### src/rtl/cswap_pkg.sv
// Shared types and constants for the bit-serial subtractor.
package cswap_pkg;

  localparam int DEF_WIDTH = 4;

  typedef enum logic [1:0] {
    IDLE = 2'd0,
    RUN  = 2'd1,
    DONE = 2'd2
  } state_t;

endpackage

### src/rtl/cswap_fs.sv
// One-bit full subtractor: d = x - y - bi, bo set when the bit borrows.
module cswap_fs (
  input  logic x,
  input  logic y,
  input  logic bi,
  output logic d,
  output logic bo
);

  assign d  = x ^ y ^ bi;
  assign bo = (~x & y) | (~(x ^ y) & bi);

endmodule

### src/rtl/cswap_serial_sub.sv
// Bit-serial unsigned subtractor (LSB first, one bit per clock) with valid/ready handshakes.
// Optional signed-overflow output enabled by defining CSWAP_SUB_OVERFLOW_EN.
module cswap_serial_sub
  import cswap_pkg::*;
#(
  parameter int width = DEF_WIDTH
) (
  input  logic             clk,
  input  logic             rst,
  input  logic             in_valid,
  output logic             in_ready,
  input  logic [width-1:0] a,
  input  logic [width-1:0] b,
  input  logic             bin,
  output logic             out_valid,
  input  logic             out_ready,
  output logic [width-1:0] diff,
  output logic             bout
`ifdef CSWAP_SUB_OVERFLOW_EN
  ,
  output logic             ovf
`endif
);

  localparam int CW = (width > 1) ? $clog2(width) : 1;
  localparam logic [CW-1:0] LAST = CW'(width - 1);

  state_t           state;
  logic [width-1:0] a_sh, b_sh, diff_sh;
  logic [CW-1:0]    cnt;
  logic             borrow;
  logic             d, bo;

  cswap_fs u_fs (
    .x (a_sh[0]),
    .y (b_sh[0]),
    .bi(borrow),
    .d (d),
    .bo(bo)
  );

  // New difference bit enters at the MSB; after width shifts bit 0 sits in the LSB.
  generate
    if (width == 1) begin : g_w1
      assign diff_sh = d;
    end else begin : g_wn
      assign diff_sh = {d, diff[width-1:1]};
    end
  endgenerate

  always_ff @(posedge clk) begin
    if (rst) begin
      state     <= IDLE;
      a_sh      <= '0;
      b_sh      <= '0;
      cnt       <= '0;
      borrow    <= 1'b0;
      diff      <= '0;
      bout      <= 1'b0;
      out_valid <= 1'b0;
      in_ready  <= 1'b1;
`ifdef CSWAP_SUB_OVERFLOW_EN
      ovf       <= 1'b0;
`endif
    end else begin
      case (state)
        IDLE: begin
          if (in_valid) begin
            a_sh     <= a;
            b_sh     <= b;
            borrow   <= bin;
            cnt      <= '0;
            in_ready <= 1'b0;
            state    <= RUN;
          end
        end
        RUN: begin
          a_sh   <= a_sh >> 1;
          b_sh   <= b_sh >> 1;
          borrow <= bo;
          diff   <= diff_sh;
          cnt    <= cnt + 1'b1;
          if (cnt == LAST) begin
            bout      <= bo;
            out_valid <= 1'b1;
            state     <= DONE;
`ifdef CSWAP_SUB_OVERFLOW_EN
            // Signed overflow: borrow into the sign bit differs from borrow out of it.
            ovf       <= borrow ^ bo;
`endif
          end
        end
        DONE: begin
          if (out_ready) begin
            out_valid <= 1'b0;
            in_ready  <= 1'b1;
            state     <= IDLE;
          end
        end
        default: state <= IDLE;
      endcase
    end
  end

endmodule

### config.mk
export PLATFORM = ihp-sg13g2
export DESIGN_NAME = cswap_serial_sub
export DESIGN_NICKNAME = d
export VERILOG_FILES = /design/src/rtl/cswap_pkg.sv /design/src/rtl/cswap_fs.sv /design/src/rtl/cswap_serial_sub.sv
export SDC_FILE = /design/constraint.sdc
export NUM_CORES = 1
export LEC_CHECK = 0
export ABC_CLOCK_PERIOD_IN_PS = 2100
export BUFFER_PORTS_ARGS = -buffer_cell sg13g2_buf_4
export CAP_MARGIN = 20
export CORE_UTILIZATION = 27
export CTS_BUF_LIST = sg13g2_buf_8
export CTS_CLUSTER_SIZE = 6
export DETAILED_ROUTE_END_ITERATION = 12
export PLACE_DENSITY = 0.48
export SLEW_MARGIN = 10
export SYNTH_ARGS = -nofsm -noshare
export SYNTH_HDL_FRONTEND = slang
export SYNTH_SLANG_ARGS = --single-unit
### constraint.sdc
create_clock -name clk -period 2.1 [get_ports clk]
set_input_delay 0.21 -clock clk [delete_from_list [all_inputs] [get_ports clk]]
set_output_delay 0.21 -clock clk [all_outputs]
set_load 0.01 [all_outputs]
; Word-level counts from Yosys, hierarchy flattened
; Cells that the tools add are included.
[word_totals]
out_inout_bits = 7
in_bits = 13
word_cells = 50
regBits = 20
[classes]
muxes = 18
n_eq_ne = 6
reduce_logical = 9
n_bitwise = 7
addsub = 1
[op_table]
columns = op, count
row1 = $pmux 4 s2, 2
row2 = $reduce_and 3->1, 3
row3 = $mux 2, 4
row4 = $mux 4, 2
row5 = $ne 2x2->1 const B, 3
row6 = $pmux 1 s2, 3
row7 = $pmux 2 s3, 1
row8 = $reduce_bool 2->1, 3
row9 = $mux 1, 5
row10 = $eq 2x2->1 const B, 2
row11 = $pmux 2 s2, 1
row12 = $reduce_and 2->1, 2
row13 = $add 2x1->2 const B, 1
row14 = $and 1x1->1, 2
row15 = $eq 2x1->1 const B, 1
row16 = $logic_not 2->1, 1
row17 = $not 1->1, 2
row18 = $xor 1x1->1, 2
row19 = $or 1x1->1, 1

; Longest topological paths before layout
; Gate-level depths: netlist (run 1).
[depth]
ltp_word = 5
ltp_mapped = 5
depth_no_buf = 4

; By module
; Synthesis (run 1) repeated with hierarchy kept, for this count alone.
[hier_totals]
hier_cells = 113
hier_area_um2 = 1986.7
[modules_own_cells]
columns = mod, area_each_um2, cells_each, instances
row1 = cswap_serial_sub, 1934.1, 108, 1
row2 = cswap_fs, 52.6, 5, 1

; Least setup slack after synthesis (run 1)
; OpenSTA, ideal clock, no wires.
[synth_path]
path_kind = reg2reg
start = register state[0]
end = register cnt[1]
required_time_ps = 1976
synth_period_minus_slack_ps = 756
t_arrival_ps = 632
n_path_buf = 1
path_slack_ps = 1344
path_stages_with_launch = 6
cell_sequence = dfrbpq_1 -> nor2_1 -> or2_2 -> buf_8 -> a22oi_1 -> nor2_1
[synth_via]
elab_chain_cells = 3
word_cells_on_any_way = 6
classes_between = eq/ne (2) / mux (1) / reduce/logical (3)
[synth_rtl]
columns = element, line
row1 = start: declaration, cswap_serial_sub.sv:28  ; state_t state;
row2 = start signal: assignment, cswap_serial_sub.sv:53  ; state <= IDLE;
row3 = start signal: assignment, cswap_serial_sub.sv:74  ; state <= RUN;
row4 = start signal: assignment, cswap_serial_sub.sv:86  ; state <= DONE;
row5 = $eq 2x1->1 or $logic_not 2->1 (tied branches), cswap_serial_sub.sv:66  ; case (state)
row6 = $reduce_bool 2->1 (no line) or $ne 2x2->1 (tied branches), n/a
row7 = $reduce_and 2->1 (no line), n/a
row8 = end signal: assignment, cswap_serial_sub.sv:82  ; cnt <= cnt + 1'b1;
row9 = end: declaration, cswap_serial_sub.sv:30  ; logic [CW-1:0] cnt;
; Several ways; a longest one is shown, not always the timed one.
; A chain may end at the register's enable or synchronous reset.

; Worst setup path after layout (run 1)
[layout_path]
start = register state[1]
end = register b_sh[0]
[layout_via]
elab_chain_cells = 3
word_cells_on_any_way = 6
classes_between = eq/ne (2) / mux (1) / reduce/logical (3)
[layout_rtl]
columns = element, line
row1 = $eq 2x1->1 or $logic_not 2->1 (tied branches), cswap_serial_sub.sv:66
row2 = $reduce_bool 2->1 (no line) or $ne 2x2->1 (tied branches), n/a
row3 = $reduce_and 2->1 (no line), n/a
row4 = end signal: assignment, cswap_serial_sub.sv:79  ; b_sh <= b_sh >> 1;
row5 = end: declaration, cswap_serial_sub.sv:29  ; logic [width-1:0] a_sh, b_sh, diff_sh;
; Several ways; a longest one is shown, not always the timed one.

==> impl_metrics.json, run 1 <==
{
  "status": "finished, final reports clean",
  "finalSetupTns_ns": 0,
  "syn_area_per_cell_um2": 16.73,
  "clk_path_buf_depth": 2,
  "drv_slew": 0,
  "drtPass1Iterations": 4,
  "cap_viol_max_count": 0,
  "synth_area_leader_cell": "dfrbpq_1",
  "p_leak_nw": 275.8,
  "min_path_cells": 2,
  "fin_skew_ns": 0.001259,
  "fin_util": 0.3602,
  "htreeDepth": 2,
  "cts.clk_slew.worst_paths_ns": 0.03,
  "port_buffers": 19,
  "post-route-period-util": 0.4810,
  "grt_start_max_net_pins": 8,
  "worstPathRequired_ns": 2.12,
  "grt_pass1_vias": 860,
  "antenna_found_initial": 0,
  "netlist_instances": 114,
  "critPathLaunch": "state[1]",
  "cts.sinks": 20,
  "yosys_register_bits": 20,
  "post_cts_resized": 0,
  "routabilityCongestion": 0.4666,
  "wl_per_cell_um": 20.50,
  "n_antenna_cell": 0,
  "worst_pin_slew_ns": 0.2531,
  "design.die.area_mm2": 0.01417,
  "grt_first_pass_wirelength_um": 5270,
  "synth_top_area_share": 0.5138,
  "hold_start": "rst",
  "tritoncts": "done",
  "r2r_end": "b_sh[0]",
  "clock-root-buffer": "buf_8",
  "max_slew_margin": 0.8991,
  "rows": 21,
  "drc": 0,
  "area_growth_syn_to_layout_pct": 25.21,
  "die_w_um": 119.0,
  "drive_gt1_frac": 0.2102,
  "synth_cell_types": 24,
  "n_fill_cell": 440,
  "grt.overflow.total": 0,
  "ys.warnings.count": 1,
  "reg2reg_depth": 5,
  "peakVddDrop_v": 0.002748,
  "worstHoldPathType": "input port to flip-flop",
  "synth.area.top_cells": "dfrbpq_1, nor2_1, mux2_1",
  "layout.nets": 172,
  "fp.dieH_um": 119.0,
  "synth-seq-area-share": 0.5138,
  "use_metal4": 0,
  "drtIter0Drc": 31,
  "taps": 0,
  "finalPower_mw": 0.9057,
  "ant_nets": 0,
  "synth.cell_area_mm2": 0.001907,
  "hold_viol_final": 0,
  "cts-buffers-inserted": 5,
  "cts_setup_buffers": 0,
  "routed_wl_um": 3218,
  "cp_max_fo": 7,
  "cellPowerDensity_mw_per_mm2": 379.3,
  "rsz0062_at_grt": "false",
  "cts_hold_buffers": 0,
  "ioPinCount": 20,
  "start_util": 0.2876,
  "worst_setup_path_end_kind": "flip-flop",
  "place_hpwl_um": 2584,
  "worst_setup_path_start_kind": "flip-flop",
  "crit_arrival_ns": 1.03,
  "grt_use_total": 0.03501,
  "fmax_mhz": 990.0,
  "via_per_inst": 5.096,
  "clk-insertion-delay-late_ns": 0.14,
  "metal3_usage": 0.05464,
  "holdPathEnd": "diff[1]",
  "vias": 800,
  "core_area_mm2": 0.006630,
  "setup_viol": 0,
  "grtUsagemetal2": 0.08966,
  "r2r_start": "state[1]",
  "critPathKind": "flip-flop to flip-flop",
  "reg2reg_slack_ns": 1.09,
  "grt_busiest_layer": "Metal2",
  "drv_fanout": 0,
  "post-route-min-period_ns": 1.010
}
-- per-stage QoR --
stage | instance area (µm²) | hold slack, ns | std cells | setup slack, ns
final | 2388 | 0.2181 | 157 | 1.090
after global routing | 2388 | 0.2151 | 157 | 1.003
after CTS | 2388 | 0.2154 | 157 | 1.077
after floorplan | 2045 | 0.2891 | 133 | 1.344
after detailed placement | 2270 | 0.2884 | 152 | 1.084
after global placement | 2270 | 0.2881 | 152 | 1.099
-- Yosys cell counts --
cell / n
nand2b_2: 1
buf_2: 1
nor2_2: 5
and3_1: 1
mux2_2: 1
nand2b_1: 1
buf_1: 1
dfrbpq_1: 20
inv_1: 6
nor2_1: 15
nor2b_1: 2
and2_1: 4
a21oi_1: 11
xnor2_1: 2
a22oi_1: 3
nand2_1: 14
mux2_1: 6
or2_2: 1
tiehi: 1
nor3_2: 1
buf_8: 3
o21ai_1: 6
nand3_1: 1
nor3_1: 7
-- worst max path at each step --
stage / end / slack (ns) / cells past startpoint
floorplan: cnt[1] / 1.34 / 5
global placement: cnt[0] / 1.10 / 5
detailed placement: b_sh[0] / 1.08 / 5
CTS: b_sh[0] / 1.08 / 5
global route: cnt[1] / 1.00 / 5
finish: b_sh[0] / 1.09 / 5
-- report_power, final --
part	switching [mW]	total [mW]	internal [mW]
Combinational	0.0377	0.0795	0.0418
Sequential	0.0107	0.550	0.540
Clock	0.100	0.276	0.175
Total	0.149	0.906	0.757
-- cells in the final DEF, fill, tap and decap left out --
cell type and instances:
mux2_2 1, nor2_2 5, nand2_1 14, buf_4 19, and2_1 4, nand2b_1 1, nor3_1 7, buf_8 5
nand3_1 1, xnor2_1 2, a22oi_1 3, o21ai_1 6, nand2b_2 1, buf_1 5, nor2b_1 2, dfrbpq_1 20
or2_2 1, nor3_2 1, inv_1 6, nor2_1 15, a21oi_1 11, mux2_1 6, and3_1 1, tiehi 20
-- layout make-up --
class / count / area [µm²] / area share
repair buffers: 24 / 312.1 / 0.1307
multi-input cells: 82 / 800.2 / 0.3351
tie cells: 20 / 145.2 / 0.06079
clock buffers: 5 / 117.9 / 0.04939
flip-flops and latches: 20 / 979.8 / 0.4103
inverters: 6 / 32.66 / 0.01368
-- registers in the layout (all words and copies together), names as in the netlist --
name,flops
diff,4
b_sh,4
borrow,1
in_ready,1
bout,1
cnt,2
state,2
out_valid,1
a_sh,4
-- worst max-delay path, stage by stage, from the launching register on --
cell	delay, ns
dfrbpq_1	0.24
nand2b_2	0.15
buf_1	0.18
mux2_2	0.22
nor2_1	0.06
nor3_1	0.04
-- routing by layer --
layer   up-vias  part of all wire  wire length [µm]
Metal4        0            0.0047                15
Metal1      462                 -                 -
Metal3        6              0.42              1339
Metal2      332              0.58              1862
Metal5        -                 0                 0
-- logic make-up (layout without fill, tap and decap cells) --
kind of cell	after synthesis	after routing	synth area share
xor gates and xnor gates	2	2	0.01522
other	1	20	0.003806
and+or+nand+nor	53	53	0.2388
muxes	7	7	0.06756
DFF	20	20	0.5138
buffers and inverters	11	35	0.06280
AOI/OAI and AO/OA	20	20	0.09795
(Power assumes the default switching activity.)
==> run 2, diff against run 1 <==
--- a/config.mk
+++ b/config.mk
@@ -5,7 +5,7 @@
 export SDC_FILE = /design/constraint.sdc
 export NUM_CORES = 1
 export LEC_CHECK = 0
-export ABC_CLOCK_PERIOD_IN_PS = 2100
+export ABC_CLOCK_PERIOD_IN_PS = 1000
 export BUFFER_PORTS_ARGS = -buffer_cell sg13g2_buf_4
 export CAP_MARGIN = 20
 export CORE_UTILIZATION = 27
==> constraint.sdc (replaced) <==
create_clock -name clk -period 1 [get_ports clk]
set_input_delay 0.1 -clock clk [delete_from_list [all_inputs] [get_ports clk]]
set_output_delay 0.1 -clock clk [all_outputs]
set_load 0.01 [all_outputs]
==> impl_metrics.json, run 2 (synthesized netlist as in run 1, its figures left out) <==
{
  "drtPass1Iterations": 4,
  "cts.sinks": 20,
  "die_w_um": 119.0,
  "post-route-min-period_ns": 0.9021,
  "cts.clk_slew.worst_paths_ns": 0.03,
  "drtIter0Drc": 39,
  "htreeDepth": 2,
  "wl_per_cell_um": 19.88,
  "tritoncts": "done",
  "place_hpwl_um": 2567,
  "n_antenna_cell": 0,
  "taps": 0,
  "clock-root-buffer": "buf_8",
  "antenna_found_initial": 0,
  "grt_start_max_net_pins": 8,
  "fmax_mhz": 1109,
  "clk_path_buf_depth": 2,
  "clk-insertion-delay-late_ns": 0.14,
  "critPathLaunch": "state[1]",
  "max_slew_margin": 0.9011,
  "setup_ws_ns": 0.09789,
  "finalSetupTns_ns": 0,
  "port_buffers": 19,
  "grt_pass1_vias": 878,
  "reg2reg_slack_ns": 0.1,
  "n_fill_cell": 456,
  "post_cts_resized": 0,
  "worst_setup_path_end_kind": "flip-flop",
  "post-place-ws_ns": 0.1114,
  "routed_wl_um": 3161,
  "post-route-period-util": 0.9021,
  "peakVddDrop_v": 0.003019,
  "grt_first_pass_wirelength_um": 5342,
  "cts_hold_buffers": 0,
  "status": "finished, final reports clean",
  "vias": 808,
  "critPathKind": "flip-flop to flip-flop",
  "fin_util": 0.3648,
  "drv_fanout": 0,
  "crit_end": "state[1]",
  "worstHoldPathType": "input port to flip-flop",
  "crit_arrival_ns": 0.93,
  "cts_setup_buffers": 0,
  "worst_setup_path_start_kind": "flip-flop",
  "ant_nets": 0,
  "grt_use_total": 0.03544,
  "layout.nets": 174,
  "finalPower_mw": 1.899,
  "grt.overflow.total": 0,
  "p_leak_nw": 270.3,
  "cts-buffers-inserted": 5,
  "ioPinCount": 20,
  "routabilityCongestion": 0.4576,
  "cp_max_fo": 7,
  "drive_gt1_frac": 0.2138,
  "hold_slack_ns": 0.1249,
  "drv_slew": 0,
  "worst_pin_slew_ns": 0.2480,
  "layout_common_cells": "dfrbpq_1, tiehi, buf_4, nor2_1, nand2_1",
  "design.die.area_mm2": 0.01417,
  "fp.dieH_um": 119.0,
  "reg2reg_depth": 5,
  "cellPowerDensity_mw_per_mm2": 785.0,
  "core_area_mm2": 0.006630,
  "via_per_inst": 5.082,
  "setup_viol": 0,
  "rsz0062_at_grt": "false",
  "reg_top3": "a_sh (4), b_sh (4), diff (4)",
  "area_growth_syn_to_layout_pct": 26.83,
  "worstPathRequired_ns": 1.03,
  "r2r_start": "state[1]",
  "rows": 21,
  "r2r_end": "state[1]",
  "cap_viol_max_count": 0,
  "fin_skew_ns": 0.001433,
  "drc": 0,
  "hold_viol_final": 0,
  "start_util": 0.2876
}
-- run 2: cell types whose count changed in the layout (fill, tap and decap cells not counted), sizes merged --
cell,previous run,this run
buf,29,31
-- run 2: area by class of cell --
type / instances / area (µm²) / share of cell area
clock buffer: 5 / 117.9 / 0.04876
sequential: 20 / 979.8 / 0.4051
tie: 20 / 145.2 / 0.06001
inverter: 6 / 32.66 / 0.01350
multi-input combinational: 82 / 800.2 / 0.3308
timing repair buffer: 26 / 342.9 / 0.1418
-- run 2: metrics by stage --
stage / instances / instance area (µm²)
3_3_place_gp: 154 / 2301
5_1_grt: 159 / 2419
2_1_floorplan: 133 / 2045
4_1_cts: 159 / 2419
3_5_place_dp: 154 / 2301
6_report: 159 / 2419
-- run 2: worst max-delay path, cell delays in order (launching register included) --
cell and delay [ns]:
dfrbpq_1 0.18, buf_1 0.14, buf_1 0.17, nand2_1 0.10
o21ai_1 0.10, and2_1 0.10
-- run 2: worst min path at each step --
stage / start / to / slack (ns) / depth (start not counted)
global placement: rst / borrow / 0.27 / 2
finish: rst / borrow / 0.12 / 2
global route: rst / a_sh[2] / 0.13 / 2
floorplan: out_ready / state[1] / 0.25 / 2
CTS: rst / a_sh[2] / 0.12 / 2
detailed placement: rst / a_sh[2] / 0.27 / 2
-- run 2: power breakdown --
group | switching (mW) | internal [mW]
sequential | 0.0223 | 1.13
combinational | 0.0797 | 0.0930
clock | 0.202 | 0.368
-- run 2: layer usage --
layer / vias to the layer above / wire, µm / GRT usage
Metal5: - / 0 / 0
Metal1: 462 / - / -
Metal2: 344 / 1700 / 0.08764
Metal3: 2 / 1446 / 0.05769
Metal4: 0 / 14 / 0
==> run 3, diff against run 2 <==
--- a/config.mk
+++ b/config.mk
@@ -8,11 +8,12 @@
 export ABC_CLOCK_PERIOD_IN_PS = 1000
 export BUFFER_PORTS_ARGS = -buffer_cell sg13g2_buf_4
 export CAP_MARGIN = 20
-export CORE_UTILIZATION = 27
+export CORE_AREA = 18 18 81 84
 export CTS_BUF_LIST = sg13g2_buf_8
 export CTS_CLUSTER_SIZE = 6
 export DETAILED_ROUTE_END_ITERATION = 12
-export PLACE_DENSITY = 0.48
+export DIE_AREA = 0 0 99 102
+export PLACE_DENSITY = 0.76
 export SLEW_MARGIN = 10
 export SYNTH_ARGS = -nofsm -noshare
 export SYNTH_HDL_FRONTEND = slang
==> impl_metrics.json, run 3 (synthesized netlist as in run 1, its figures left out) <==
{
  "core_area_mm2": 0.004010,
  "clock-root-buffer": "buf_8",
  "hold_viol_final": 0,
  "grt_first_pass_wirelength_um": 5126,
  "area_growth_syn_to_layout_pct": 25.98,
  "layout_common_cells": "dfrbpq_1, tiehi, buf_4, nor2_1, nand2_1",
  "metal3_usage": 0.06949,
  "critPathKind": "flip-flop to flip-flop",
  "min_path_cells": 2,
  "n_antenna_cell": 0,
  "layoutNonFillerInstCount": 159,
  "ioPinCount": 20,
  "cellPowerDensity_mw_per_mm2": 785.7,
  "drc": 0,
  "grt_use_total": 0.04704,
  "cts.clk_slew.worst_paths_ns": 0.03,
  "worst_pin_slew_ns": 0.2506,
  "setup_viol": 0,
  "worst_setup_path_start_kind": "flip-flop",
  "multi_input_area_um2": 800.2,
  "vias": 830,
  "port_buffers": 19,
  "clk_path_buf_depth": 2,
  "fmax_mhz": 1122,
  "dpl.cell_count": 154,
  "via_per_inst": 5.220,
  "clk-insertion-delay-late_ns": 0.14,
  "finalSetupTns_ns": 0,
  "die_w_um": 99,
  "wl_metal3_um": 1207,
  "tritoncts": "done",
  "routed_wl_um": 3001,
  "p_leak_nw": 114.3,
  "post-route-min-period_ns": 0.8910,
  "post_cts_resized": 0,
  "status": "finished, final reports clean",
  "start_util": 0.4756,
  "drv_slew": 0,
  "grt_start_max_net_pins": 9,
  "finalPower_mw": 1.888,
  "design.die.area_mm2": 0.01010,
  "drive_gt1_frac": 0.2075,
  "cts_hold_buffers": 0,
  "worst_setup_path_end_kind": "flip-flop",
  "worstPathRequired_ns": 1.01,
  "n_fill_cell": 224,
  "taps": 0,
  "wl_per_cell_um": 18.87,
  "wl_metal4_um": 45,
  "drt-metal2-wl_um": 1743,
  "fin_skew_ns": 0.001521,
  "cts-buffers-inserted": 5,
  "htreeDepth": 2,
  "seq_area_um2": 979.8,
  "antenna_found_initial": 0,
  "grt.overflow.total": 0,
  "fp.dieH_um": 102,
  "reg2reg_depth": 5,
  "reg_top3": "a_sh (4), b_sh (4), diff (4)",
  "cts_setup_buffers": 0,
  "ant_nets": 0,
  "grt_busiest_layer": "Metal2",
  "drtIter0Drc": 62,
  "rsz0062_at_grt": "false",
  "drtPass1Iterations": 4,
  "post-route-period-util": 0.8910,
  "cts.sinks": 20,
  "drv_fanout": 0,
  "place_hpwl_um": 2435,
  "max_slew_margin": 0.9001,
  "crit_arrival_ns": 0.90,
  "grtUsagemetal2": 0.1227,
  "peakVddDrop_v": 0.006066,
  "cap_viol_max_count": 0,
  "routabilityCongestion": 0.4854,
  "worstHoldPathType": "input port to flip-flop",
  "use_metal4": 0.001410,
  "cp_max_fo": 8,
  "layout.nets": 174,
  "grt_pass1_vias": 857,
  "rows": 17
}
## run 3: cell type report
cell class,count,area share
Timing Repair Buffer,26,0.1360
Multi-Input combinational cell,82,0.3331
Sequential cell,20,0.4079
Inverter,6,0.01360
Clock buffer,5,0.04909
Tie cell,20,0.06042
## run 3: final timing paths
check	endpoint	startpoint	slack (ns)
worst max-delay path	b_sh[1]	state[0]	0.11
worst min-delay path	a_sh[2]	rst	0.11
worst max register to register	b_sh[1]	state[0]	0.11
worst min register to register	bout	bout	0.30
## run 3: stage by stage
step                utilization  instance area (µm²)  setup slack (ns)  hold WS, ns
floorplan                     -                 2045            0.2435       0.2513
global placement         0.5697                 2284            0.1586       0.2464
detailed placement       0.5697                 2284            0.1179       0.2496
CTS                      0.5991                 2402            0.1070       0.1016
global route             0.5991                 2402           0.03688      0.09977
finish                   0.5991                 2402            0.1090       0.1071
## run 3: metal layers
| layer | vias up | share of wire |
|---|---|---|
| Metal3 | 14 | 0.40 |
| Metal1 | 466 | - |
| Metal4 | 2 | 0.015 |
| Metal2 | 348 | 0.58 |
| Metal5 | - | 0.0017 |
## run 3: critical path, stage by stage, from the launching register on
cell and delay (ns):
dfrbpq_1 0.23, nor2_1 0.12, or2_2 0.17, buf_1 0.12
nor2_2 0.04, nor3_1 0.07
## run 3: power breakdown
group          switching [mW]  internal [mW]  total, mW
logic                  0.0808         0.0879      0.169
clock network           0.195          0.368      0.563
registers              0.0227           1.13       1.16
total                   0.299           1.59       1.89
